**src/rtl/scoreboard_stall_ctrl.sv**
```systemverilog
// Issue controller for a non-forwarding 5-stage RV32I pipeline: per-register
// countdown scoreboard, hazard stall, branch flush, drain/halt FSM, perf counters.
// Ports:
//   clk_i, rst_i            clock, synchronous active-high reset
//   id_*_i                  decoded operands of the instruction held in ID
//   ex_br_taken_i           EX redirects the PC this cycle
//   drain_req_i             level request to stop issue and empty the pipe
//   pc_enable_o/id_enable_o PC and IF/ID enables
//   id_reset_no/ex_reset_no active-low flush of IF/ID and ID/EX
//   issue_o                 ID instruction moves into EX this cycle
//   drain_ack_o             pipeline empty and halted
//   sb_busy_o               per-register pending-write flags
//   stall_cnt_o/flush_cnt_o saturating RAW-stall and flush counters
module scoreboard_stall_ctrl #(
    parameter int WB_LAT = 3,
    parameter int CNT_W  = 32
) (
    input  logic             clk_i,
    input  logic             rst_i,
    input  logic             id_valid_i,
    input  logic [4:0]       id_rs1_addr_i,
    input  logic [4:0]       id_rs2_addr_i,
    input  logic             id_is_rs1_i,
    input  logic             id_is_rs2_i,
    input  logic [4:0]       id_rd_addr_i,
    input  logic             id_rd_wren_i,
    input  logic             ex_br_taken_i,
    input  logic             drain_req_i,
    output logic             pc_enable_o,
    output logic             id_enable_o,
    output logic             id_reset_no,
    output logic             ex_reset_no,
    output logic             issue_o,
    output logic             drain_ack_o,
    output logic [31:0]      sb_busy_o,
    output logic [CNT_W-1:0] stall_cnt_o,
    output logic [CNT_W-1:0] flush_cnt_o
);

    localparam int SW = $clog2(WB_LAT + 1);
    localparam logic [SW-1:0] LAT = SW'(WB_LAT);
    localparam logic [SW-1:0] SB_ONE = SW'(1);
    localparam logic [CNT_W-1:0] PC_ONE = CNT_W'(1);

    typedef enum logic [1:0] {
        S_IDLE,
        S_DRAIN,
        S_HALTED
    } state_t;

    state_t           r_state;
    logic             r_ack;
    logic [SW-1:0]    r_cnt [1:31];
    logic [CNT_W-1:0] r_stall_cnt;
    logic [CNT_W-1:0] r_flush_cnt;

    logic [31:0] w_busy;
    logic        w_rs1_hit;
    logic        w_rs2_hit;
    logic        w_hazard;
    logic        w_empty;
    logic        w_issue;
    logic        w_stall;

    // x0 never has a pending write.
    always_comb begin
        w_busy = '0;
        for (int r = 1; r < 32; r++) begin
            w_busy[r] = (r_cnt[r] != '0);
        end
    end

    assign w_rs1_hit = id_is_rs1_i && (id_rs1_addr_i != 5'd0)
                       && w_busy[id_rs1_addr_i];
    assign w_rs2_hit = id_is_rs2_i && (id_rs2_addr_i != 5'd0)
                       && w_busy[id_rs2_addr_i];
    assign w_hazard  = id_valid_i && (w_rs1_hit || w_rs2_hit);
    assign w_empty   = (w_busy == 32'd0);

    // Flush beats drain/halt bubbles, which beat RAW stalls.
    always_comb begin
        pc_enable_o = 1'b1;
        id_enable_o = 1'b1;
        id_reset_no = 1'b1;
        ex_reset_no = 1'b1;
        w_issue     = id_valid_i;
        w_stall     = 1'b0;
        if (ex_br_taken_i) begin
            id_reset_no = 1'b0;
            ex_reset_no = 1'b0;
            w_issue     = 1'b0;
        end else if (r_state != S_IDLE) begin
            pc_enable_o = 1'b0;
            id_enable_o = 1'b0;
            ex_reset_no = 1'b0;
            w_issue     = 1'b0;
        end else if (w_hazard) begin
            pc_enable_o = 1'b0;
            id_enable_o = 1'b0;
            ex_reset_no = 1'b0;
            w_issue     = 1'b0;
            w_stall     = 1'b1;
        end
    end

    // A new write to rd reloads the full latency even if still busy.
    always_ff @(posedge clk_i) begin
        if (rst_i) begin
            for (int r = 1; r < 32; r++) begin
                r_cnt[r] <= '0;
            end
        end else begin
            for (int r = 1; r < 32; r++) begin
                if (w_issue && id_rd_wren_i && (id_rd_addr_i == 5'(r))) begin
                    r_cnt[r] <= LAT;
                end else if (r_cnt[r] != '0) begin
                    r_cnt[r] <= r_cnt[r] - SB_ONE;
                end
            end
        end
    end

    // Halt only once the scoreboard is empty and no redirect is in flight.
    always_ff @(posedge clk_i) begin
        if (rst_i) begin
            r_state <= S_IDLE;
            r_ack   <= 1'b0;
        end else begin
            unique case (r_state)
                S_IDLE: begin
                    r_ack <= 1'b0;
                    if (drain_req_i) begin
                        r_state <= S_DRAIN;
                    end
                end
                S_DRAIN: begin
                    if (!drain_req_i) begin
                        r_state <= S_IDLE;
                        r_ack   <= 1'b0;
                    end else if (w_empty && !ex_br_taken_i) begin
                        r_state <= S_HALTED;
                        r_ack   <= 1'b1;
                    end
                end
                S_HALTED: begin
                    if (!drain_req_i) begin
                        r_state <= S_IDLE;
                        r_ack   <= 1'b0;
                    end
                end
                default: begin
                    r_state <= S_IDLE;
                    r_ack   <= 1'b0;
                end
            endcase
        end
    end

    always_ff @(posedge clk_i) begin
        if (rst_i) begin
            r_stall_cnt <= '0;
            r_flush_cnt <= '0;
        end else begin
            if (w_stall && (r_stall_cnt != '1)) begin
                r_stall_cnt <= r_stall_cnt + PC_ONE;
            end
            if (ex_br_taken_i && (r_flush_cnt != '1)) begin
                r_flush_cnt <= r_flush_cnt + PC_ONE;
            end
        end
    end

    assign issue_o     = w_issue;
    assign drain_ack_o = r_ack;
    assign sb_busy_o   = w_busy;
    assign stall_cnt_o = r_stall_cnt;
    assign flush_cnt_o = r_flush_cnt;

endmodule
```
**config.mk**
```make
export PLATFORM = asap7
export DESIGN_NAME = scoreboard_stall_ctrl
export DESIGN_NICKNAME = d
export VERILOG_FILES = /design/src/rtl/scoreboard_stall_ctrl.sv
export SDC_FILE = /design/constraint.sdc
export NUM_CORES = 1
export LEC_CHECK = 0
export BUFFER_PORTS_ARGS = -buffer_cell BUFx2_ASAP7_75t_R
export CAP_MARGIN = 20
export CORE_ASPECT_RATIO = 1.4
export CORE_UTILIZATION = 50
export CORNER = WC
export DETAILED_ROUTE_END_ITERATION = 12
export HOLD_SLACK_MARGIN = 3.0
export PLACE_DENSITY = 0.72
export RECOVER_POWER = 50
export SLEW_MARGIN = 20
export SYNTH_ARGS = -nofsm -noshare
export SYNTH_HDL_FRONTEND = slang
export SYNTH_SLANG_ARGS = --single-unit
```
**constraint.sdc**
```tcl
# times in ps, capacitances in fF
create_clock -name clk_i -period 790 [get_ports clk_i]
set_clock_uncertainty 15 [all_clocks]
set_input_delay 158 -clock clk_i [delete_from_list [all_inputs] [get_ports clk_i]]
set_output_delay 158 -clock clk_i [all_outputs]
set_load 1 [all_outputs]
```
== Word level (Yosys, flattened, before mapping) ==
Memories as Yosys holds them, arrays and structs flattened.
Index checks and enable logic that the tools add are counted.

* Register bits after elaboration: 67
* Bits in latches: 0
* Memory bits (writable): 62
* ROM bits: 0
* Bits of input ports: 23
* Output and inout port bits: 102
* Word-level logic and storage cells: 525
* Memories: 1

* $add $sub $neg: 33
* Multipliers: 0
* Divide/modulo/power cells: 0
* Order comparisons: 2
* Equality and inequality tests: 38
* Shift operators: 0
* Multiplexer cells: 305
* Bitwise operators: 62
* Reductions and logical operators: 80

{| class="wikitable"
|+ Memories
! name !! depth !! width !! read ports !! clocked after memory_dff !! wr ports !! line !! source
|-
| r_cnt || 31 || 2 || 31 || 0 || 31 || 53 || <nowiki>logic [SW-1:0] r_cnt [1:31];</nowiki>
|}

{| class="wikitable"
|+ Operators with widths
! operator !! count
|-
| 2-to-1 mux 1 bit || 235
|-
| 2-to-1 mux 2 bit || 66
|-
| equality test 5 bit (second input constant) || 16
|-
| adder 32 x 1 -> 32 bit (second input constant) || 2
|-
| inequality test 32 bit (second input constant) || 2
|-
| nonzero test 2 bit || 32
|-
| OR 1 bit || 62
|-
| subtractor 2 x 1 -> 2 bit (second input constant) || 31
|-
| equality test 5 x 4 -> 1 bit (second input constant) || 8
|-
| logical AND 1 bit || 40
|-
| zero test 32 bit || 1
|-
| equality test 5 x 3 -> 1 bit (second input constant) || 4
|-
| < comparator 5 x 6 -> 1 bit (second input constant) || 2
|-
| binary-select mux 1 bit (select 5 bit) || 2
|-
| equality test 5 x 2 -> 1 bit (second input constant) || 2
|-
| nonzero test 5 bit || 2
|-
| case mux 2 bit (3 select lines) || 1
|-
| equality test 5 x 1 -> 1 bit (second input constant) || 1
|-
| inequality test 2 bit (second input constant) || 2
|-
| inequality test 3 bit (second input constant) || 1
|-
| AND reduction 3 bit || 1
|-
| equality test 2 x 1 -> 1 bit (second input constant) || 1
|-
| equality test 2 bit (second input constant) || 1
|-
| zero test 2 bit || 1
|-
| other kinds (4) || 4
|}

== Logic depth before layout (Yosys ltp) ==
Gate-level depths: netlist (run 1).
An unclocked memory read counts as a cell.

* Depth after elaboration: 17
* Gate-level depth with buffers: 11
* Depth with buffers taken out: 8

== Worst setup path before layout (run 1) ==
OpenSTA, ideal clock, no wires.

* Path type: input -> output
* Start: in id_rs1_addr_i[0]
* End: out pc_enable_o
* Data arrival time: 627.3 ps
* Data required time: 617.0 ps
* Slack: -10.3 ps
* Stages on the path: 10
* Buffers on the path: 3
* Path through: BUFx3 INVx2 OR3x1 AO33x2 AO32x1 OR4x1 NAND2x1 BUFx2 OAI21x1 BUFx2

* Cells in the longest elaborated chain, start to end: 8
* Elaborated cells on any way between the ends: 10
* Classes of those cells: mux: 5; reduce/logical: 5

{| class="wikitable"
|+ Ends and longest elaborated chain
! what !! line !! source
|-
| start, declared || 21 || <nowiki>input logic [4:0] id_rs1_addr_i,</nowiki>
|-
| binary-select mux 1 bit (select 5 bit) or nonzero test 5 bit (tied branches) || 74, 73 ||
|-
| 2-to-1 mux 1 bit (not written as such) or logical AND 1 bit (tied branches) || 74, 73 ||
|-
| logical AND 1 bit * || 74 || <nowiki>&& w_busy[id_rs1_addr_i];</nowiki>
|-
| logical OR 1 bit * || 77 || <nowiki>assign w_hazard = id_valid_i && (w_rs1_hit || w_rs2_hit);</nowiki>
|-
| logical AND 1 bit * || 77 ||
|-
| 2-to-1 mux 1 bit * (3 in series) || -- ||
|-
| end, declared || 29 || <nowiki>output logic pc_enable_o,</nowiki>
|}

Every way passes the cells marked *; elsewhere a longest branch is shown, timed or not. The select of a mux whose other input is x is not followed.

==> results of run 1 <==
==> kinds of logic after synthesis <==
family / after synthesis / share of synthesized area
buffers and inverters: 181 / 0.0968
AO/OA/AOI/OAI: 164 / 0.199
flip-flops: 129 / 0.371
XOR/XNOR: 12 / 0.0190
other: 1 / 0.000432
AND/OR/NAND/NOR: 339 / 0.313
==> Yosys cell counts, drive strengths merged <==
library cell / count
AOI211: 15
AO211: 6
AND3: 49
AND2: 27
AND4: 5
AOI221: 1
OA21: 12
AO21: 24
INV: 126
TIELO: 1
OAI21: 68
OR4: 17
OR5: 16
OR3: 109
AOI21: 5
AO33: 2
AO32: 2
OA31: 1
NOR2: 20
XNOR2: 11
NOR3: 2
AND5: 4
NAND2: 58
DFFHQN: 129
OA211: 24
XOR2: 1
NAND3: 14
OR2: 18
BUF: 55
OA33: 4
==> layout make-up <==
type,instances,area (um2),area share
Timing Repair Buffer,144,11.3,0.0951
Clock inverter,2,0.190,0.00160
Tap cell,124,3.62,0.0306
Inverter,126,5.57,0.0471
Clock buffer,30,6.11,0.0516
Multi-Input combinational cell,515,53.9,0.456
Sequential cell,129,37.6,0.318
Tie cell,1,0.0437,0.000370
==> cells in the final DEF (no fill, tap or decap), types with 27 or more instances in the layout <==
cell,n
BUFx2,136
AND2x2,27
OR3x1,109
AND3x1,47
OAI21x1,68
DFFHQNx1,129
NAND2x1,57
INVx1,122
==> stage by stage <==
stage / std cells / cell area [um2] / power, W
global placement: 1034 / 111 / 0.000184
global route: 1071 / 118 / 0.000377
detailed placement: 1036 / 112 / 0.000185
CTS: 1068 / 118 / 0.000370
floorplan: 826 / 101 / 0.000180
finish: 1071 / 118 / 0.000369
==> path summary, 6_finish.rpt <==
path	startpoint	to	slack, ps	depth (start not counted)
worst max-delay path	r_cnt[0][38]	issue_o	23	8
worst min-delay path	stall_cnt_o[21]	stall_cnt_o[21]	69	1
worst max register to register	stall_cnt_o[0]	stall_cnt_o[16]	82	9
worst min register to register	stall_cnt_o[21]	stall_cnt_o[21]	69	1
==> metal layers <==
layer	global-route usage	vias up
M4	0.0280	100
M7	0	-
M2	0.212	4106
M5	0.0409	0
M3	0.206	399
M6	0	0
M1	-	3034
==> power groups by stage <==
stage               Clock [W]  Combinational [W]  Sequential [W]
floorplan                   0          0.0000201        0.000159
global placement            0          0.0000249        0.000160
detailed placement          0          0.0000254        0.000160
CTS                  0.000190          0.0000254        0.000155
global route         0.000195          0.0000272        0.000154
finish               0.000188          0.0000259        0.000155
==> sequential cells by signal, summed over array words and instances, names as in the netlist <==
register,count
r_cnt,62
flush_cnt_o,32
stall_cnt_o,32
r_state,2
drain_ack_o,1
==> worst reg2reg max path, stage delays in order, from the launching register on <==
cell	delay (ps)
DFFHQNx1	105
OR5x1	94
OR5x1	112
OR3x1	73
OR4x1	86
INVx2	24
AO211x2	54
BUFx6f	45
OR3x1	38
AND3x1	38
==> metrics, run 1 <==
run status=finished, final reports clean; worst min-delay path class=flip-flop to flip-flop; Rel. slew slack=0.492; Syn Nets=849; post-route ant nets=0; Crit-path slowest cell=DFFHQNx1; Peak VDD IR=1.76 mV; # fillers=1128; vias in the first global route=7165; Clock Latency Late Sink=125 ps; IO buf count=123; clock share of power=0.511; via/cell ratio=7.13; drt first pass iters=4; final worst slack=22.8 ps; Startpoint Class=flip-flop; global-route wire length before repair=3430 um; largest net degree at the start of global routing=45; critical path cell sequence=AND3x1, AO211x2, AO33x2, AO32x1, OR4x1, AND3x1, AND2x2, BUFx2; setup_tns=0 ps; H-tree depth=4; Num Clock Sinks=129; Seq/Total Area, Yosys=0.371; top cell type by total area after synthesis=DFFHQNx1; Clock transition at path regs=22 ps; Internal=0.000291 W; min cycle time layout=767 ps; worst slew pin tran=163 ps; share of layout cells above drive strength 1=0.305; Final Max Slew Viols=0; gp weighted congestion=0.589; CP arrival=594 ps; synth top area cells=DFFHQNx1, OR3x1, OAI21x1; die footprint=264 um2; Mapped Cells=826; RSZ-0062 raised after global routing=no; crit-path max cell delay=101 ps; Final Hold Viols=0; Core ar.=201 um2; GRT Overall Usage=0.100; Netlist cell types=34; GR Overflow Total=0; Max-Cap Viols=0; CP max FO=5; buffers plus inverters on the worst setup path=1; Tcrit/Tclk final=0.971; via count=7639; final setup vio count=0; routed wl M3=1110 um; Power Density=3120 nW/um2; Synth Register Bits=129; Gate power share=0.070; Diodes inserted=0; M4 Wirelength=176 um; CTS max path bufs=2; WL final=2170 um; row cnt=62; Setup Slack @ Placement=23.5 ps; CP required=617 ps; Residual DRC=0; Syn Area/Cell=0.123 um2; Worst path most repeated cell=AND3x1; Root Driver=BUFx4; Reg power frac=0.419; CTS buffer count=17; Initial Utilization=0.505; fin nets=957; top layer in use=M5; Crit path max-delay family=simple AND/OR/NAND/NOR gates; Wirelength per Cell=2.02 um; die height=18.8 um; start-to-end type of the worst setup path=flip-flop to output port; Psw=0.0000766 W; P_leak=1630 nW; CTS tree=done; Max Fclk=1.30 GHz; layout overhead on the synthesized area=16.8%; Die X=14.0 um; initial DRC count=169; Post-Syn Area=101 um2; Post-CTS Hold Buffers=0; Post-CTS Setup Bufs=0; post-cts gate resize count=0; estimated wirelength of the detail-placed design=1650 um; switching share of power=0.208; Synth top area share=0.371; Fin Hold WS=69.2 ps; Core Util, Final=0.590; # IOs=125; CP endpoint kind=output port; wl on M2=781 um; Synth Warn #=2
No activity file was read; power rests on OpenSTA's default activity.
==> run 2, diff against run 1 <==
- CORE_ASPECT_RATIO: 1.4 -> 0.75
==> metrics, run 2 (synthesized netlist as in run 1, its figures left out) <==
Rel. slew slack=0.309; Peak VDD IR=1.71 mV; CTS max path bufs=2; Wirelength per Cell=2.03 um; Largest Register=r_cnt; Max-Cap Viols=0; initial DRC count=182; GR Overflow Total=0; min cycle time layout=774 ps; Tcrit/Tclk final=0.980; # IOs=125; fin nets=958; Startpoint Class=flip-flop; worst min-delay path class=flip-flop to flip-flop; die footprint=264 um2; CP endpoint kind=output port; CP arrival=601 ps; H-tree depth=4; crit-path max cell delay=87 ps; Core Util, Final=0.585; Fin Hold WS=69.6 ps; via/cell ratio=7.28; CP max FO=4; endpoint of the worst hold path=stall_cnt_o[21]; Num Clock Sinks=129; final setup vio count=0; dpl cells=1001; estimated wirelength of the detail-placed design=1590 um; row cnt=45; Critical R2R Capture=stall_cnt_o[13]; layout overhead on the synthesized area=14.8%; start point of the worst hold path=stall_cnt_o[21]; commonest non-fill, non-tap cell in the layout=BUFx2; die height=14.3 um; CTS tree=done; Power Density=2870 nW/um2; WL final=2110 um; Clock Latency Late Sink=124 ps; largest net degree at the start of global routing=63; Die X=18.4 um; Final Hold Viols=0; IO buf count=123; P_leak=1590 nW; Clock transition at path regs=23 ps; critical path cell sequence=AND2x2, OR3x1, AO33x2, AO32x1, OR4x1, AND3x1, AND2x2, BUFx2; most frequent cells in the layout=BUFx2, DFFHQNx1, INVx1; post-cts gate resize count=0; R2R cell count=9; R2R setup slack=74 ps; GRT Overall Usage=0.0965; Initial Utilization=0.510; Final Max Slew Viols=0; crit path from=r_cnt[0][34]; worst reg2reg startpoint=stall_cnt_o[1]; Core ar.=199 um2; Residual DRC=0; CTS buffer count=17; worst slew pin tran=221 ps; drt first pass iters=4; Crit-path slowest cell=DFFHQNx1; post-route ant nets=0; gp weighted congestion=0.580; vias in the first global route=6827; Final Instance Count excl. Fillers=1038; max reg flops=62; run status=finished, final reports clean; Root Driver=BUFx4; hold path depth=1; Setup Slack @ Placement=30.4 ps; final worst slack=16.1 ps; global-route wire length before repair=3330 um; Max Fclk=1.29 GHz; Diodes inserted=0; share of layout cells above drive strength 1=0.306; via count=7556; start-to-end type of the worst setup path=flip-flop to output port; Worst path most repeated cell=AND2x2; setup_tns=0 ps; CP required=617 ps
-- run 2: cell count changes in the layout (fill, tap and decap cells not counted) --
cell	delta
CKINVDCx5p33	+2
BUFx5	+1
BUFx2	-1
BUFx10	-5
CKINVDCx6p67	+1
BUFx6f	-3
INVx3	+3
BUFx3	+3
INVx5	+4
BUFx4f	-1
BUFx24	-3
-- run 2: final cells by class --
cell class / instances / area, um2
Clock buffer: 20 / 3.85
Inverter: 126 / 5.57
Timing Repair Buffer: 145 / 10.9
Clock inverter: 12 / 1.81
Multi-Input combinational cell: 515 / 53.9
Sequential cell: 129 / 37.6
Fill cell: 1083 / 82.4
Tie cell: 1 / 0.0437
Tap cell: 90 / 2.62
-- run 2: through the flow --
step | total power (W) | instance area, um2
2_1_floorplan | 0.000180 | 101
3_3_place_gp | 0.000184 | 110
3_5_place_dp | 0.000184 | 110
4_1_cts | 0.000335 | 116
5_1_grt | 0.000343 | 116
6_report | 0.000334 | 116
-- run 2: timing repair --
| action | 4_1_cts | 5_1_grt |
|---|---|---|
| setup buffers | 0 | 3 |
| endpoints found under the setup margin | 0 | 1 |
| hold buffers | 0 | 0 |
-- run 2: metal layers --
| metal | wire length [um] | part of all wire | up-vias | GRT usage |
|---|---|---|---|---|
| M7 | 0 | 0 | - | 0 |
| M6 | 0 | 0 | 0 | 0 |
| M5 | 82 | 0.039 | 0 | 0.0303 |
| M4 | 188 | 0.089 | 102 | 0.0317 |
| M3 | 928 | 0.44 | 410 | 0.169 |
| M2 | 906 | 0.43 | 4008 | 0.245 |
| M1 | - | - | 3036 | - |
-- run 2: worst max-delay path by stage --
stage                        to  slack (ps)
floorplan           pc_enable_o          12
finish                  issue_o          16
CTS                     issue_o          13
detailed placement      issue_o          30
global placement        issue_o          34
global route            issue_o        -0.6
-- run 2: critical path, delay by kind of cell (launching register included) --
kind                   cells  cell delay, ps
AOI/OAI and AO/OA          2             103
buffers and inverters      1              29
DFF                        1              87
and+or+nand+nor            5             254
-- run 2: power breakdown --
group	total, W	internal [W]	switching, W
Combinational	0.0000256	0.0000101	0.0000144
Sequential	0.000154	0.000153	0.000000688
Clock	0.000154	0.0000862	0.0000678
Total	0.000334	0.000250	0.0000828
==> run 3, diff against run 2 <==
- PLACE_DENSITY: 0.72 -> 0.69
- clock period: 790 -> 730 ps (I/O delays scaled with it)
==> metrics, run 3 (synthesized netlist as in run 1, its figures left out) <==
M4 Wirelength=190 um; Core ar.=199 um2; commonest non-fill, non-tap cell in the layout=BUFx2; layout overhead on the synthesized area=17.1%; fin nets=979; Final Hold Viols=0; CTS buffer count=17; most frequent cells in the layout=BUFx2, DFFHQNx1, INVx1; top layer in use=M5; CP arrival=582 ps; Largest Register=r_cnt; Residual DRC=0; FF/Latch Area=37.6 um2; die footprint=264 um2; RSZ-0062 raised after global routing=yes; crit path from=r_cnt[0][41]; routed wl M3=961 um; # fillers=1120; Clock Latency Late Sink=124 ps; CP max FO=3; Wirelength per Cell=2.03 um; P_leak=1660 nW; Placed Area=111 um2; CP endpoint kind=output port; worst min-delay path class=input port to flip-flop; dpl cells=1013; IO buf count=123; H-tree depth=4; Power Density=3310 nW/um2; worst slew pin tran=235 ps; via count=7759; CP required=569 ps; largest net degree at the start of global routing=64; final worst slack=-12.7 ps; row cnt=45; Multi-input gate area=54.0 um2; die height=14.3 um; Startpoint Class=flip-flop; worst reg2reg startpoint=stall_cnt_o[3]; CTS max path bufs=2; Tcrit/Tclk final=1.02; estimated wirelength of the detail-placed design=1610 um; run status=finished, violations left; GR Overflow Total=0; initial DRC count=165; Diodes inserted=0; # IOs=125; start point of the worst hold path=rst_i; Max-Cap Viols=0; Max Fclk=1.35 GHz; gp weighted congestion=0.586; start-to-end type of the worst setup path=flip-flop to output port; Clock transition at path regs=23 ps; share of layout cells above drive strength 1=0.322; via/cell ratio=7.33; cell area after layout=119 um2; max reg flops=62; wl on M2=925 um; global-route wire length before repair=3400 um; vias in the first global route=7005; Die X=18.4 um; Root Driver=BUFx4; min cycle time layout=743 ps; CTS tree=done; drt first pass iters=4; Num Clock Sinks=129; Initial Utilization=0.510; final setup vio count=3; Final Instance Count excl. Fillers=1059; Rel. slew slack=0.266; failing checks=negative setup slack; GRT Overall Usage=0.0977; post-route ant nets=0; Final Max Slew Viols=0; Peak VDD IR=1.58 mV; WL final=2150 um
## run 3: cell types whose count changed in the layout (fill, tap and decap cells not counted), sizes merged
cell,change
INV,-2
BUF,+26
CKINVDC,-3
## run 3: cell type report
class	instances	share of cell area
inverter	126	0.0474
tie	1	0.000369
clock inverter	7	0.00541
tap	90	0.0221
sequential	129	0.317
clock buffer	25	0.0455
timing repair buffer	166	0.107
multi-input combinational	515	0.455
## run 3: layer usage
layer | track usage | vias up
M3 | 0.175 | 464
M7 | 0 | -
M6 | 0 | 0
M4 | 0.0318 | 107
M5 | 0.0284 | 0
M1 | - | 3078
M2 | 0.244 | 4110
## run 3: worst max-delay path, cell delays in order, from the launching register on
cell	delay (ps)
DFFHQNx1	87
AND2x2	48
OA21x2	38
AO33x2	61
AO32x1	46
OR4x1	81
AND3x2	41
AND2x2	30
BUFx3	26
## run 3: final timing paths
check | to | slack (ps) | cells past startpoint
worst max-delay path | issue_o | -13 | 8
worst max register to register | stall_cnt_o[20] | 54 | 10
worst min-delay path | stall_cnt_o[5] | 67 | 2
worst min register to register | stall_cnt_o[21] | 70 | 1
## run 3: where the power goes
| part | leakage, nW | switching [W] | internal [W] |
|---|---|---|---|
| clock | 123 | 0.0000709 | 0.000126 |
| sequential | 324 | 0.000000859 | 0.000166 |
| combinational | 1210 | 0.0000158 | 0.0000116 |
## run 3: repair_timing
action	4_1_cts	5_1_grt
setup endpoints to repair	4	4
pin swaps	8	8
resized for setup	2	3
hold buffers	0	0
setup buffers	12	2
## run 3: per-stage QoR
stage / setup TNS, ps / util / hold slack [ps] / setup WS (ps) / power (W)
finish: -17.0 / 0.597 / 67.2 / -12.7 / 0.000392
global route: -86.2 / 0.597 / 61.5 / -30.7 / 0.000400
CTS: -14.8 / 0.596 / 66.4 / -14.8 / 0.000393
detailed placement: 0 / 0.561 / 70.6 / 10.2 / 0.000201
global placement: 0 / 0.561 / 69.0 / 12.1 / 0.000201
floorplan: 0 / - / 65.1 / 0.743 / 0.000195
